**config.mk**
```make
export PLATFORM = ihp-sg13g2
export DESIGN_NAME = rr_arbiter_4
export DESIGN_NICKNAME = d
export VERILOG_FILES = /design/src/rtl/arb_pkg.sv /design/src/rtl/decoder_2to4.sv /design/src/rtl/rr_arbiter_4.sv
export SDC_FILE = /design/constraint.sdc
export NUM_CORES = 1
export LEC_CHECK = 0
export ABC_AREA = 1
export BUFFER_PORTS_ARGS = -buffer_cell sg13g2_buf_4
export CORE_AREA = 22 22 85 88
export DETAILED_ROUTE_END_ITERATION = 8
export DIE_AREA = 0 0 107 110
export GPL_ROUTABILITY_DRIVEN = 1
export GPL_TIMING_DRIVEN = 0
export HOLD_SLACK_MARGIN = 0.08
export MAX_ROUTING_LAYER = Metal4
export PLACE_DENSITY_LB_ADDON = 0.05
export REMOVE_ABC_BUFFERS = 1
export SYNTH_ARGS = -nofsm -noshare
export SYNTH_HDL_FRONTEND = slang
export SYNTH_SLANG_ARGS = --single-unit
```
**constraint.sdc**
```tcl
create_clock -name clk -period 1.1 [get_ports clk]
set_input_delay 0.055 -clock clk [delete_from_list [all_inputs] [get_ports clk]]
set_output_delay 0.055 -clock clk [all_outputs]
set_load 0.005 [all_outputs]
```
**src/rtl/arb_pkg.sv**
```systemverilog
// Shared arbitration types and sizing for the requester arbiters.
package arb_pkg;

    localparam int unsigned NREQ  = 4;
    localparam int unsigned IDX_W = 2;

    // Arbiter ownership state
    typedef enum logic {
        ARB_IDLE = 1'b0,
        ARB_BUSY = 1'b1
    } arb_state_t;

    // Result of a rotating-priority search
    typedef struct packed {
        logic             found;
        logic [IDX_W-1:0] idx;
    } arb_pick_t;

endpackage

```
**src/rtl/decoder_2to4.sv**
```systemverilog
// 2-to-4 binary to one-hot decoder.
module decoder_2to4 (
    input  logic [1:0] sel,
    output logic [3:0] dec
);

    // Set exactly the bit addressed by sel
    always_comb begin
        dec      = '0;
        dec[sel] = 1'b1;
    end

endmodule

```
**src/rtl/rr_arbiter_4.sv**
```systemverilog
// Four-requester round-robin arbiter with registered owner index.
// A grant is held while the owner keeps requesting; the rotating pointer
// provides fairness.
// Optional macro RR_ARBITER_4_TIMEOUT_EN adds a hold-time limit of MAX_HOLD
// cycles when another requester is waiting.
module rr_arbiter_4
    import arb_pkg::*;
#(
    parameter int unsigned MAX_HOLD = 8
) (
    input  logic       clk,
    input  logic       rst_n,
    input  logic [3:0] req,
    output logic [3:0] grant,
    output logic [1:0] grant_idx,
    output logic       grant_valid
);

    if (MAX_HOLD < 1 || MAX_HOLD > 15) begin : g_max_hold_range
        $error("rr_arbiter_4: MAX_HOLD must be in 1..15");
    end

    arb_state_t       state, state_nxt;
    logic [IDX_W-1:0] ptr, ptr_nxt;
    logic [IDX_W-1:0] idx_nxt;
    logic [NREQ-1:0]  dec_out;
    arb_pick_t        pick_all;
    logic             new_grant;
    arb_pick_t        new_pick;

`ifdef RR_ARBITER_4_TIMEOUT_EN
    localparam logic [3:0] HOLD_LAST = 4'(MAX_HOLD - 1);
    logic [3:0]      hold_cnt, hold_nxt;
    logic [NREQ-1:0] owner_mask;
    arb_pick_t       pick_oth;
`endif

    // First set bit of r in the order p, p+1, p+2, p+3 (mod 4)
    function automatic arb_pick_t rr_pick(input logic [NREQ-1:0] r,
                                          input logic [IDX_W-1:0] p);
        arb_pick_t        res;
        logic [IDX_W-1:0] k;
        res.found = 1'b0;
        res.idx   = '0;
        for (int unsigned i = 0; i < NREQ; i++) begin
            k = p + IDX_W'(i);
            if (!res.found && r[k]) begin
                res.found = 1'b1;
                res.idx   = k;
            end
        end
        return res;
    endfunction

    // Next owner, pointer and (optionally) hold counter
    always_comb begin
        state_nxt = state;
        idx_nxt   = grant_idx;
        ptr_nxt   = ptr;
        new_grant = 1'b0;
        new_pick  = '0;
        pick_all  = rr_pick(req, ptr);
`ifdef RR_ARBITER_4_TIMEOUT_EN
        hold_nxt             = hold_cnt;
        owner_mask           = '0;
        owner_mask[grant_idx] = 1'b1;
        pick_oth             = rr_pick(req & ~owner_mask, ptr);
`endif
        unique case (state)
            ARB_IDLE: begin
                if (pick_all.found) begin
                    new_grant = 1'b1;
                    new_pick  = pick_all;
                end
            end
            ARB_BUSY: begin
                if (!req[grant_idx]) begin
                    // Owner's bit is clear, so a full search finds only others
                    if (pick_all.found) begin
                        new_grant = 1'b1;
                        new_pick  = pick_all;
                    end else begin
                        state_nxt = ARB_IDLE;
                    end
                end
`ifdef RR_ARBITER_4_TIMEOUT_EN
                else if (hold_cnt == HOLD_LAST) begin
                    // Limit reached: pre-empt only if someone else is waiting,
                    // otherwise the counter stays saturated
                    if (pick_oth.found) begin
                        new_grant = 1'b1;
                        new_pick  = pick_oth;
                    end
                end else begin
                    hold_nxt = hold_cnt + 4'd1;
                end
`endif
            end
            default: state_nxt = ARB_IDLE;
        endcase

        if (new_grant) begin
            state_nxt = ARB_BUSY;
            idx_nxt   = new_pick.idx;
            ptr_nxt   = new_pick.idx + IDX_W'(1);
`ifdef RR_ARBITER_4_TIMEOUT_EN
            hold_nxt  = '0;
`endif
        end
    end

    // State, owner and pointer registers with synchronous reset
    always_ff @(posedge clk) begin
        if (!rst_n) begin
            state     <= ARB_IDLE;
            grant_idx <= '0;
            ptr       <= '0;
`ifdef RR_ARBITER_4_TIMEOUT_EN
            hold_cnt  <= '0;
`endif
        end else begin
            state     <= state_nxt;
            grant_idx <= idx_nxt;
            ptr       <= ptr_nxt;
`ifdef RR_ARBITER_4_TIMEOUT_EN
            hold_cnt  <= hold_nxt;
`endif
        end
    end

    assign grant_valid = (state == ARB_BUSY);

    decoder_2to4 u_dec (
        .sel (grant_idx),
        .dec (dec_out)
    );

    assign grant = dec_out & {NREQ{grant_valid}};

endmodule
```
; After elaboration in Yosys (flattened, before gate mapping)
; Index checks and enable logic that the tools add are counted.
[classes]
add_sub_neg = 4
n_lt_le_gt_ge = 6
mux = 25
n_bitwise = 2
reduce_logical = 7
[ops]
columns = operator, count
row1 = $lt 2x3->1 const B, 5
row2 = $mux 3, 4
row3 = $mux 1, 11
row4 = $bmux 1 s2, 5
row5 = $add 2x1->2 const B, 2
row6 = $add 2x2->2 const B, 2
row7 = $and 4x4->4, 1
row8 = $logic_and 1x1->1, 4
row9 = $mux 2, 2
row10 = $pmux 2 s2, 1
row11 = $logic_not 1->1, 3
row12 = $demux 1 s2, 1
row13 = $ge 2x1->1 const B, 1
row14 = $pmux 1 s2, 1
row15 = $not 1->1, 1
[totals]
ff_bits = 5
in_bits = 6
elab_cells = 47

; Logic depth before layout (Yosys ltp)
; Gate-level depths: netlist (run 1).
[depth]
word_depth = 16
mapped_depth = 13
depth_no_buf = 13

; Cells and area by module
; Synthesis (run 1) repeated with hierarchy kept, for this count alone.
[hier_totals]
hier_cells = 98
hier_area_um2 = 1037.8
[by_module_without_submodules]
columns = module, n_inst, cells_each, area_each_um2, seq_area_each_um2
row1 = rr_arbiter_4, 1, 91, 976.1, 244.9
row2 = decoder_2to4, 1, 7, 61.7, 0.0

; Worst setup path after synthesis (run 1)
; Ideal clock, no wire load.
[synth_timing]
path_type = register -> register
startpoint = reg ptr[0]
endpoint = reg ptr[1]
t_arrival_ps = 952
required_time_ps = 978
slack_ps = 26
path_stages_with_launch = 11
path_buffers = 1
path_cell_list = dfrbpq_1 buf_16 xnor2_1 nor2_2 nor2_2 nand2b_1 nand3_1 nand2_1 nand2b_1 nand2_2 a21oi_2
[synth_via]
elab_chain_cells = 16
elab_cells_between_ends = 28
classes_between = add/sub: 4 / mux: 18 / reduce/logical: 6
[synth_lines]
columns = element, line
row1 = "start, declared", rr_arbiter_4.sv:24  ; logic [IDX_W-1:0] ptr, ptr_nxt;
row2 = "start signal, assigned", rr_arbiter_4.sv:124  ; ptr <= ptr_nxt;
row3 = branches (longest 11 deep; another with $add 2x1->2), --
row4 = $mux 3 *, rr_arbiter_4.sv:47  ; if (!res.found && r[k]) begin
row5 = $mux 2, "rr_arbiter_4.sv:71, rr_arbiter_4.sv:79"
row6 = $mux 2, rr_arbiter_4.sv:77  ; if (!req[grant_idx]) begin
row7 = $pmux 2 s2, rr_arbiter_4.sv:69  ; unique case (state)
row8 = $add 2x1->2, rr_arbiter_4.sv:105  ; ptr_nxt = new_pick.idx + IDX_W'(1);
; Mark *: on every way between the ends. The select of a mux whose other input is x is not followed.
; A chain may end at the register's enable or synchronous reset.

; Worst setup path after layout (run 1)
; Same ends and word-level chain as after synthesis.

==> results of run 1 <==
==> layer usage <==
metal | share of wire | wire, um
Metal4 | 0.0010 | 2
Metal2 | 0.58 | 1160
Metal3 | 0.42 | 841
Metal5 | 0 | 0
==> registers in the layout, indices dropped and copies added, names as in the netlist <==
register     cells
grant_idx        2
grant_valid      1
ptr              2
==> power groups by stage <==
stage / clock network (mW) / logic [mW] / registers (mW)
global placement: 0 / 0.602 / 0.400
global route: 0.123 / 0.891 / 0.392
floorplan: 0 / 0.447 / 0.377
finish: 0.105 / 0.794 / 0.383
CTS: 0.107 / 0.750 / 0.385
detailed placement: 0 / 0.622 / 0.384
==> worst paths after layout <==
path,start,endpoint,depth (start not counted)
worst max-delay path,ptr[0],ptr[1],10
worst min-delay path,rst_n,ptr[1],3
worst max register to register,ptr[0],ptr[1],10
worst min register to register,ptr[1],ptr[1],2
==> kinds of logic (layout without fill, tap and decap cells) <==
| group | Yosys count | after routing | share of synthesized area |
|---|---|---|---|
| AND/OR/NAND/NOR | 49 | 49 | 0.447 |
| XOR/XNOR | 2 | 2 | 0.0315 |
| AO/OA/AOI/OAI | 10 | 10 | 0.108 |
| other | 1 | 5 | 0.00787 |
| flip-flops | 5 | 5 | 0.266 |
| buffers and inverters | 16 | 43 | 0.140 |
==> synth_stat cells, types with 2 or more instances <==
master and count:
and2_1 2, o21ai_1 2, nand2b_1 3, nand2_2 4
nand3_1 5, nand2_1 20, a21oi_1 5, dfrbpq_1 5
inv_1 14, nor3_1 3, nor2_1 7, a22oi_1 2
nor2_2 5
==> cell type report <==
type / count / area, sq um
fill: 309 / 2770
tie: 5 / 36.3
multi-input combinational: 61 / 570
sequential: 5 / 249
clock inverter: 1 / 5.44
clock buffer: 3 / 27.2
timing repair buffer: 24 / 294
inverter: 15 / 88.9
==> layout by cell type, fill, tap and decap left out <==
cell type,synthesis,final
dfrbpq_1,5,3
nor2_1,7,6
a21oi_1,5,4
buf_4,0,12
nand2b_1,3,3
tiehi,1,5
inv_4,0,1
inv_1,14,14
nand2_1,20,15
dfrbpq_2,0,2
a22oi_1,2,2
xnor2_1,1,1
a21oi_2,1,2
nand3_1,5,5
and2_1,2,1
and2_2,0,1
nor3_1,3,3
buf_2,0,3
xor2_1,1,1
buf_1,0,10
buf_8,0,2
inv_2,1,1
nand2_2,4,9
nor2_2,5,6
o21ai_1,2,2
==> timing repair <==
item | CTS | global route
setup buffers | 8 | 3
gates resized for setup | 15 | 2
pin swaps | 6 | 1
hold buffers | 0 | 0
setup endpoints to repair | 4 | 4
==> worst reg2reg max path, stage by stage (launching register included) <==
cell and delay, ns:
dfrbpq_2 0.21, buf_8 0.09, xnor2_1 0.12, nor2_2 0.06, nor2_2 0.10, nand2b_1 0.10, nand3_1 0.11, nand2_2 0.06
nand2b_1 0.08, nand2_2 0.05, a21oi_2 0.06
==> flow_summary_export.csv, run 1 <==
group,metric,value,unit
floorplan,num_rows,17,
floorplan,placeableCoreArea,4040,sq um
route,ant_nets,0,
power_and_ir_drop,p_switching,0.506,mW
timing,finClkSkew,0.00280,ns
placement,dpl_cell_area,1090,sq um
route,wl_per_cell,17.6,um
floorplan,dieWidth,107,um
setup_path,crit_family,"simple AND/OR/NAND/NOR gates",
finish,drive_above_1_share,0.342,
power_and_ir_drop,clkPwrFrac,0.082,
power_and_ir_drop,power_leakage,174,nW
timing,period_share,1.05,
setup_path,r2r_slack,-0.05,ns
power_and_ir_drop,p_seq_frac,0.299,
setup_path,critPathBufInv,1,
synth,syn_avg_cell_area,11.1,sq um
timing,layout_setup_ws,-0.0528,ns
power_and_ir_drop,p_total,1.28,mW
floorplan,die-area,11800,sq um
setup_path,cpPeakStageDelay,0.21,ns
setup_path,crit_arrival,1.18,ns
timing,max_freq,867,MHz
placement,hpwl,1.59,mm
synth,synth_cell_types,19,
grt,grtUsagemetal4,0,
setup_path,crit_chain,"buf_8, xnor2_1, nor2_2, nor2_2, nand2b_1, nand3_1, nand2_2, nand2b_1, nand2_2, a21oi_2",
synth,yosysSeqAreaShare,0.266,
clocking,cts_sinks,5,
timing,slew_violations,0,
finish,fin_cells,114,
placement,gp_congestion,0.553,
route,dr_total_vias,538,
clocking,htree_levels,1,
finish,postLayoutCellArea,1270,sq um
outcome,failed_checks,"negative setup slack",
timing,rsz0062_at_grt,"yes",
setup_path,crit_required,1.12,ns
clocking,cts.path.max_buffers,2,
timing,worst-slew-pin-transition,0.147,ns
clocking,clockRootBuffer,"buf_2",
synth,synth_top_area_cell,"dfrbpq_1",
grt,grt-ovfl-total,0,
power_and_ir_drop,comb_power_share,0.619,
synth,synthCells,83,
clocking,clock_latency,0.14,ns
finish,area_growth,37.8,%
clocking,cts_tree,"built",
power_and_ir_drop,p_int,0.777,mW
setup_path,end_kind,"register",
timing,final.min_clock_period,1.15,ns
floorplan,ioPinCount,13,
synth,yosys_warnings,1,
clocking,clk_pin_slew,0.04,ns
placement,preCtsSetupSlack,-0.308,ns
synth,synth_flop_cell,"dfrbpq_1",
timing,drv_fanout,0,
timing,setup_viol,3,
timing,hold_ws,0.141,ns
floorplan,start_util,0.228,
synth,synth_area,922,sq um
grt,grt_antenna_before_repair,0,
grt,metal2_usage,0.0662,
finish,diodes,0,
grt,grt_pass1_wl,3.28,mm
floorplan,tapCellCount,0,
route,drt-total-wl,2.01,mm
placement,dp_cells,99,
grt,grt_pass1_vias,586,
route,initialDrtViolationCount,20,
outcome,status,"complete, but fails checks",
grt,grt_max_degree,9,
worst_hold_path,hold_path_class,"in2reg",
floorplan,die_h,110,um
setup_path,crit_path_start_kind,"register",
placement,portBuffers,12,
synth,netlist_top_cells_area,"dfrbpq_1 27%, nand2_1 16%, inv_1 8.3%",
timing,hold_violations,0,
timing,fin_tns_setup,-0.120,ns
power_and_ir_drop,swShare,0.394,
grt,metal3_usage,0.0392,
setup_path,critPathKind,"reg2reg",
setup_path,crit_path_max_fanout,7,
route,post-route-drc-count,0,
clocking,cts_made_buffers,3,
finish,finalCoreUtilization,0.314,
route,drtPass1Iterations,2,
finish,fin_nets,121,
grt,top_usage_layer,"Metal2",
synth,synth_top_area_frac,0.266,
timing,relSlewSlack,0.941,
synth,ys_seq_elements,5,
power_and_ir_drop,peakVddDrop,5.51,mV
setup_path,cp_slowest_cell,"dfrbpq_2",
route,drt-vias-per-instance,4.72,
power_and_ir_drop,powerDensity,1010,nW/um^2
grt,grt_usage,0.0355,
job,cap_violations,0,
(Power assumes the default switching activity.)
==> run 2: changes to the inputs <==
Settings changed: ABC_AREA 1 to 0, BUFFER_PORTS_ARGS -buffer_cell sg13g2_buf_4 to -buffer_cell sg13g2_buf_2.
==> flow_summary_export.csv, run 2 <==
group,metric,value,unit
grt,top_usage_layer,"Metal2",
placement,dpl_cell_area,798,sq um
finish,area_growth,33.5,%
clocking,clk_pin_slew,0.05,ns
synth,synth_flop_cell,"dfrbpq_1",
setup_path,crit_path_max_fanout,5,
grt,grt_usage,0.0285,
floorplan,ioPinCount,13,
power_and_ir_drop,peakVddDrop,3.28,mV
synth,ys_seq_elements,5,
floorplan,die_h,110,um
setup_path,crit_path_start_kind,"register",
finish,layout_commonest_cell,"buf_2",
route,dr_total_vias,362,
timing,finClkSkew,0.00800,ns
setup_path,end_kind,"register",
synth,yosys.area_share.simple,0.242,
synth,synth_xor_area_frac,0,
clocking,cts.path.max_buffers,2,
timing,rsz0062_at_grt,"yes",
clocking,htree_levels,1,
finish,n_fill_cell,304,
grt,grt-ovfl-total,0,
setup_path,crit_required,1.12,ns
synth,synthTopCellsByCount,"5 x and2_1, 5 x dfrbpq_1, 5 x o21ai_1",
grt,grtUsagemetal4,0,
synth,synth_compound_area_frac,0.198,
finish,seqCellArea,247,sq um
setup_path,critPathKind,"reg2reg",
job,cap_violations,0,
timing,hold_violations,0,
timing,setup_viol,0,
finish,drive_above_1_share,0.300,
placement,hpwl,1.27,mm
synth,yosys_warnings,1,
floorplan,tapCellCount,0,
grt,metal2_usage,0.0502,
worst_hold_path,hold_path_class,"in2reg",
route,drt-total-wl,1.55,mm
synth,syn_avg_cell_area,14.7,sq um
timing,slew_violations,0,
floorplan,num_rows,17,
synth,yosysSeqAreaShare,0.371,
outcome,status,"finished, final reports clean",
synth,synthMuxAreaShare,0.146,
grt,metal3_usage,0.0338,
timing,period_share,0.917,
synth,synth_area,660,sq um
floorplan,dieWidth,107,um
synth,synth_comb_area_leader,"simple AND/OR/NAND/NOR gates",
finish,multi_input_area,386,sq um
timing,worst-slew-pin-transition,0.187,ns
route,ant_nets,0,
synth,synthCells,45,
grt,grt_pass1_vias,395,
grt,grt_max_degree,9,
floorplan,placeableCoreArea,4040,sq um
grt,grt_pass1_wl,2.46,mm
route,wl_per_cell,22.1,um
route,post-route-drc-count,0,
synth,netlist_top_cells_area,"dfrbpq_1 37%, mux2_2 9.1%, and2_1 6.9%",
synth,synth_cell_types,17,
timing,drv_fanout,0,
clocking,cts_made_buffers,3,
finish,fin_nets,77,
timing,relSlewSlack,0.925,
route,drt-vias-per-instance,5.17,
setup_path,r2r_slack,0.09,ns
power_and_ir_drop,powerDensity,589,nW/um^2
placement,portBuffers,12,
synth,synth_top_area_cell,"dfrbpq_1",
floorplan,start_util,0.163,
route,drtPass1Iterations,4,
clocking,clockRootBuffer,"buf_2",
finish,final_cell_mix,"17 x buf_2, 5 x and2_1, 5 x inv_1, 5 x o21ai_1, 5 x tiehi",
clocking,cts_tree,"built",
placement,gp_congestion,0.562,
setup_path,crit_arrival,1.03,ns
synth,synth_top_area_frac,0.371,
power_and_ir_drop,power_leakage,198,nW
timing,final.min_clock_period,1.01,ns
grt,grt_antenna_before_repair,0,
finish,diodes,0,
route,initialDrtViolationCount,24,
clocking,cts_sinks,5,
floorplan,die-area,11800,sq um
clocking,clock_latency,0.15,ns
finish,finalCoreUtilization,0.218,
timing,max_freq,991,MHz
finish,postLayoutCellArea,882,sq um
==> run 2: cell types whose count changed after synthesis, moves of 4 or more <==
| cell | delta |
|---|---|
| nand2_1 | -19 |
| nor2_1 | -5 |
| inv_1 | -10 |
| nor2_2 | -5 |
| nand3_1 | -4 |
| nand2_2 | -4 |
| nor2b_1 | +4 |
==> run 2: cell families (layout without fill, tap and decap cells) <==
kind of cell	after synthesis	after routing
and+or+nand+nor	18	18
AOI/OAI and AO/OA	12	12
DFF	5	5
buffers and inverters	4	25
muxes	5	5
other	1	5
==> run 2: where the power goes <==
part           internal, mW  switching [mW]  total [mW]
Combinational        0.0707          0.0527       0.123
Sequential            0.272          0.0162       0.288
Clock                0.0563          0.0507       0.107
==> run 2: worst paths after layout <==
| path | from | to | cells after the start |
|---|---|---|---|
| worst max register to register | grant_idx[0] | grant_idx[0] | 5 |
| worst min-delay path | req[3] | grant_valid | 3 |
| worst max-delay path | grant_idx[0] | grant_idx[0] | 5 |
| worst min register to register | grant_idx[0] | grant_idx[0] | 2 |
==> run 2: timing repair <==
action | in CTS | in global routing
hold endpoints to repair | 1 | 0
hold buffers | 1 | 0
endpoints found under the setup margin | 4 | 3
pin swaps | 1 | 1
cloned | 0 | 0
setup buffers | 2 | 2
resized for setup | 1 | 0
==> run 2: worst max-delay path: stages, from the launching register on <==
cell      delay (ns)
dfrbpq_2        0.22
mux2_2          0.19
a221oi_1        0.13
buf_2           0.14
nand3_1         0.12
a21oi_1         0.09
==> run 2: metal layers <==
layer,part of all wire,routed length (um)
Metal5,0,0
Metal4,0.017,26
Metal3,0.38,592
Metal2,0.60,931
==> run 2: through the flow <==
stage               setup WS [ns]  setup TNS [ns]  cells  power (mW)  hold slack (ns)
global route              -0.0321         -0.0498     70       0.551            0.172
finish                     0.0914               0     70       0.519            0.168
CTS                        0.0548               0     68       0.523            0.159
global placement           -0.219          -0.751     61       0.407            0.239
detailed placement         -0.211          -0.720     61       0.404            0.236
floorplan                  0.0365               0     49       0.359            0.142
==> run 2: layout make-up <==
cell class,instances,share of cell area
Timing Repair Buffer,17,0.179
Inverter,4,0.0247
Clock inverter,1,0.00617
Tie cell,5,0.0412
Sequential cell,5,0.280
Multi-Input combinational cell,35,0.438
Clock buffer,3,0.0309
==> run 3: changes to the inputs <==
Settings changed: CELL_PAD_IN_SITES_DETAIL_PLACEMENT set to 1, CELL_PAD_IN_SITES_GLOBAL_PLACEMENT set to 2.
==> flow_summary_export.csv, run 3 (synthesized netlist as in run 2, its figures left out) <==
group,metric,value,unit
outcome,status,"finished, final reports clean",
clocking,cts.path.max_buffers,2,
finish,n_fill_cell,326,
placement,dp_cells,61,
setup_path,r2r_slack,0.07,ns
setup_path,crit_required,1.12,ns
floorplan,die-area,11800,sq um
route,ant_nets,0,
grt,grt-ovfl-total,0,
setup_path,crit_arrival,1.05,ns
placement,gp_congestion,0.579,
floorplan,ioPinCount,13,
timing,drv_fanout,0,
power_and_ir_drop,p_int,0.396,mW
power_and_ir_drop,swShare,0.222,
grt,grt_antenna_before_repair,0,
grt,grt_pass1_vias,434,
power_and_ir_drop,clkPwrFrac,0.197,
timing,final.min_clock_period,1.03,ns
power_and_ir_drop,p_total,0.509,mW
finish,layout_commonest_cell,"buf_2",
floorplan,start_util,0.163,
finish,final_cell_mix,"16 x buf_2, 5 x and2_1, 5 x inv_1, 5 x o21ai_1, 5 x tiehi",
floorplan,die_h,110,um
finish,fin_nets,76,
power_and_ir_drop,peakVddDrop,2.12,mV
clocking,clockRootBuffer,"buf_2",
route,post-route-drc-count,0,
grt,grt_max_degree,9,
route,drtPass1Iterations,2,
timing,rsz0062_at_grt,"no",
timing,hold_violations,0,
clocking,cts_made_buffers,3,
finish,diodes,0,
timing,fin_tns_setup,0,ns
route,drt-vias-per-instance,5.49,
setup_path,crit_path_start_kind,"register",
clocking,clock_latency,0.14,ns
setup_path,end_kind,"register",
grt,grt_usage,0.0286,
placement,hpwl,1.35,mm
placement,preCtsSetupSlack,-0.263,ns
job,cap_violations,0,
clocking,cts_sinks,5,
floorplan,num_rows,17,
power_and_ir_drop,comb_power_share,0.238,
timing,setup_viol,0,
floorplan,tapCellCount,0,
power_and_ir_drop,powerDensity,590,nW/um^2
route,wl_per_cell,24.3,um
worst_hold_path,hold_path_class,"in2reg",
timing,max_freq,975,MHz
finish,fin_cells,69,
timing,relSlewSlack,0.924,
power_and_ir_drop,p_switching,0.113,mW
timing,period_share,0.933,
timing,worst-slew-pin-transition,0.190,ns
route,initialDrtViolationCount,13,
timing,layout_setup_ws,0.0741,ns
setup_path,crit_path_max_fanout,5,
floorplan,placeableCoreArea,4040,sq um
clocking,clk_pin_slew,0.04,ns
route,dr_total_vias,379,
timing,finClkSkew,0.00158,ns
floorplan,dieWidth,107,um
power_and_ir_drop,p_seq_frac,0.565,
grt,grt_pass1_wl,2.55,mm
clocking,cts_tree,"built",
setup_path,critPathKind,"reg2reg",
placement,portBuffers,12,
finish,area_growth,30.8,%
finish,drive_above_1_share,0.290,
timing,slew_violations,0,
clocking,htree_levels,1,
route,drt-total-wl,1.68,mm
power_and_ir_drop,power_leakage,192,nW
[run 3: changes by cell type in the layout (fill, tap and decap cells not counted)]
cell           previous run  this run
buf_1                     2         3
buf_2                    17        16
dlygate4sd3_1             1         0
[run 3: metrics by stage]
| stage | utilization | hold WS (ns) | area, sq um |
|---|---|---|---|
| 2_1_floorplan | - | 0.142 | 689 |
| 3_3_place_gp | 0.198 | 0.237 | 798 |
| 3_5_place_dp | 0.198 | 0.236 | 798 |
| 4_1_cts | 0.208 | 0.0872 | 842 |
| 5_1_grt | 0.214 | 0.0983 | 864 |
| 6_report | 0.214 | 0.0888 | 864 |
[run 3: layer usage]
metal   routed length, um  up-vias  track usage
Metal5                  0        -            -
Metal4                  0        0            0
Metal3                846        0       0.0354
Metal1                  -      205            -
Metal2                830      174       0.0486
[run 3: timing repair]
item / CTS / global route
endpoints found under the setup margin: 4 / 4
gates resized for setup: 1 / 0
setup buffers: 1 / 3
hold buffers: 0 / 0
pin swaps: 1 / 1
[run 3: path summary, 6_finish.rpt]
kind | from | end | cells past startpoint
worst max-delay path | grant_idx[0] | grant_idx[1] | 4
worst min-delay path | rst_n | ptr[0] | 3
worst max register to register | grant_idx[0] | grant_idx[1] | 4
worst min register to register | ptr[0] | ptr[0] | 2
[run 3: area by class of cell]
type | instances | area (sq um) | area share
clock inverter | 1 | 5.44 | 0.00630
inverter | 4 | 21.8 | 0.0252
sequential | 5 | 247 | 0.286
clock buffer | 3 | 27.2 | 0.0315
tie | 5 | 36.3 | 0.0420
timing repair buffer | 16 | 140 | 0.162
multi-input combinational | 35 | 386 | 0.447
[run 3: critical path, cell delays in order, from the launching register on]
cell and delay [ns]:
dfrbpq_2 0.21, mux2_2 0.18, a221oi_1 0.18, buf_2 0.15, mux2_2 0.18
[run 3: power by group through the flow]
stage	Combinational (mW)	Sequential, mW	Clock [mW]
3_5_place_dp	0.114	0.293	0
3_3_place_gp	0.116	0.293	0
6_report	0.121	0.288	0.100
4_1_cts	0.117	0.291	0.105
5_1_grt	0.136	0.291	0.113
2_1_floorplan	0.0711	0.287	0
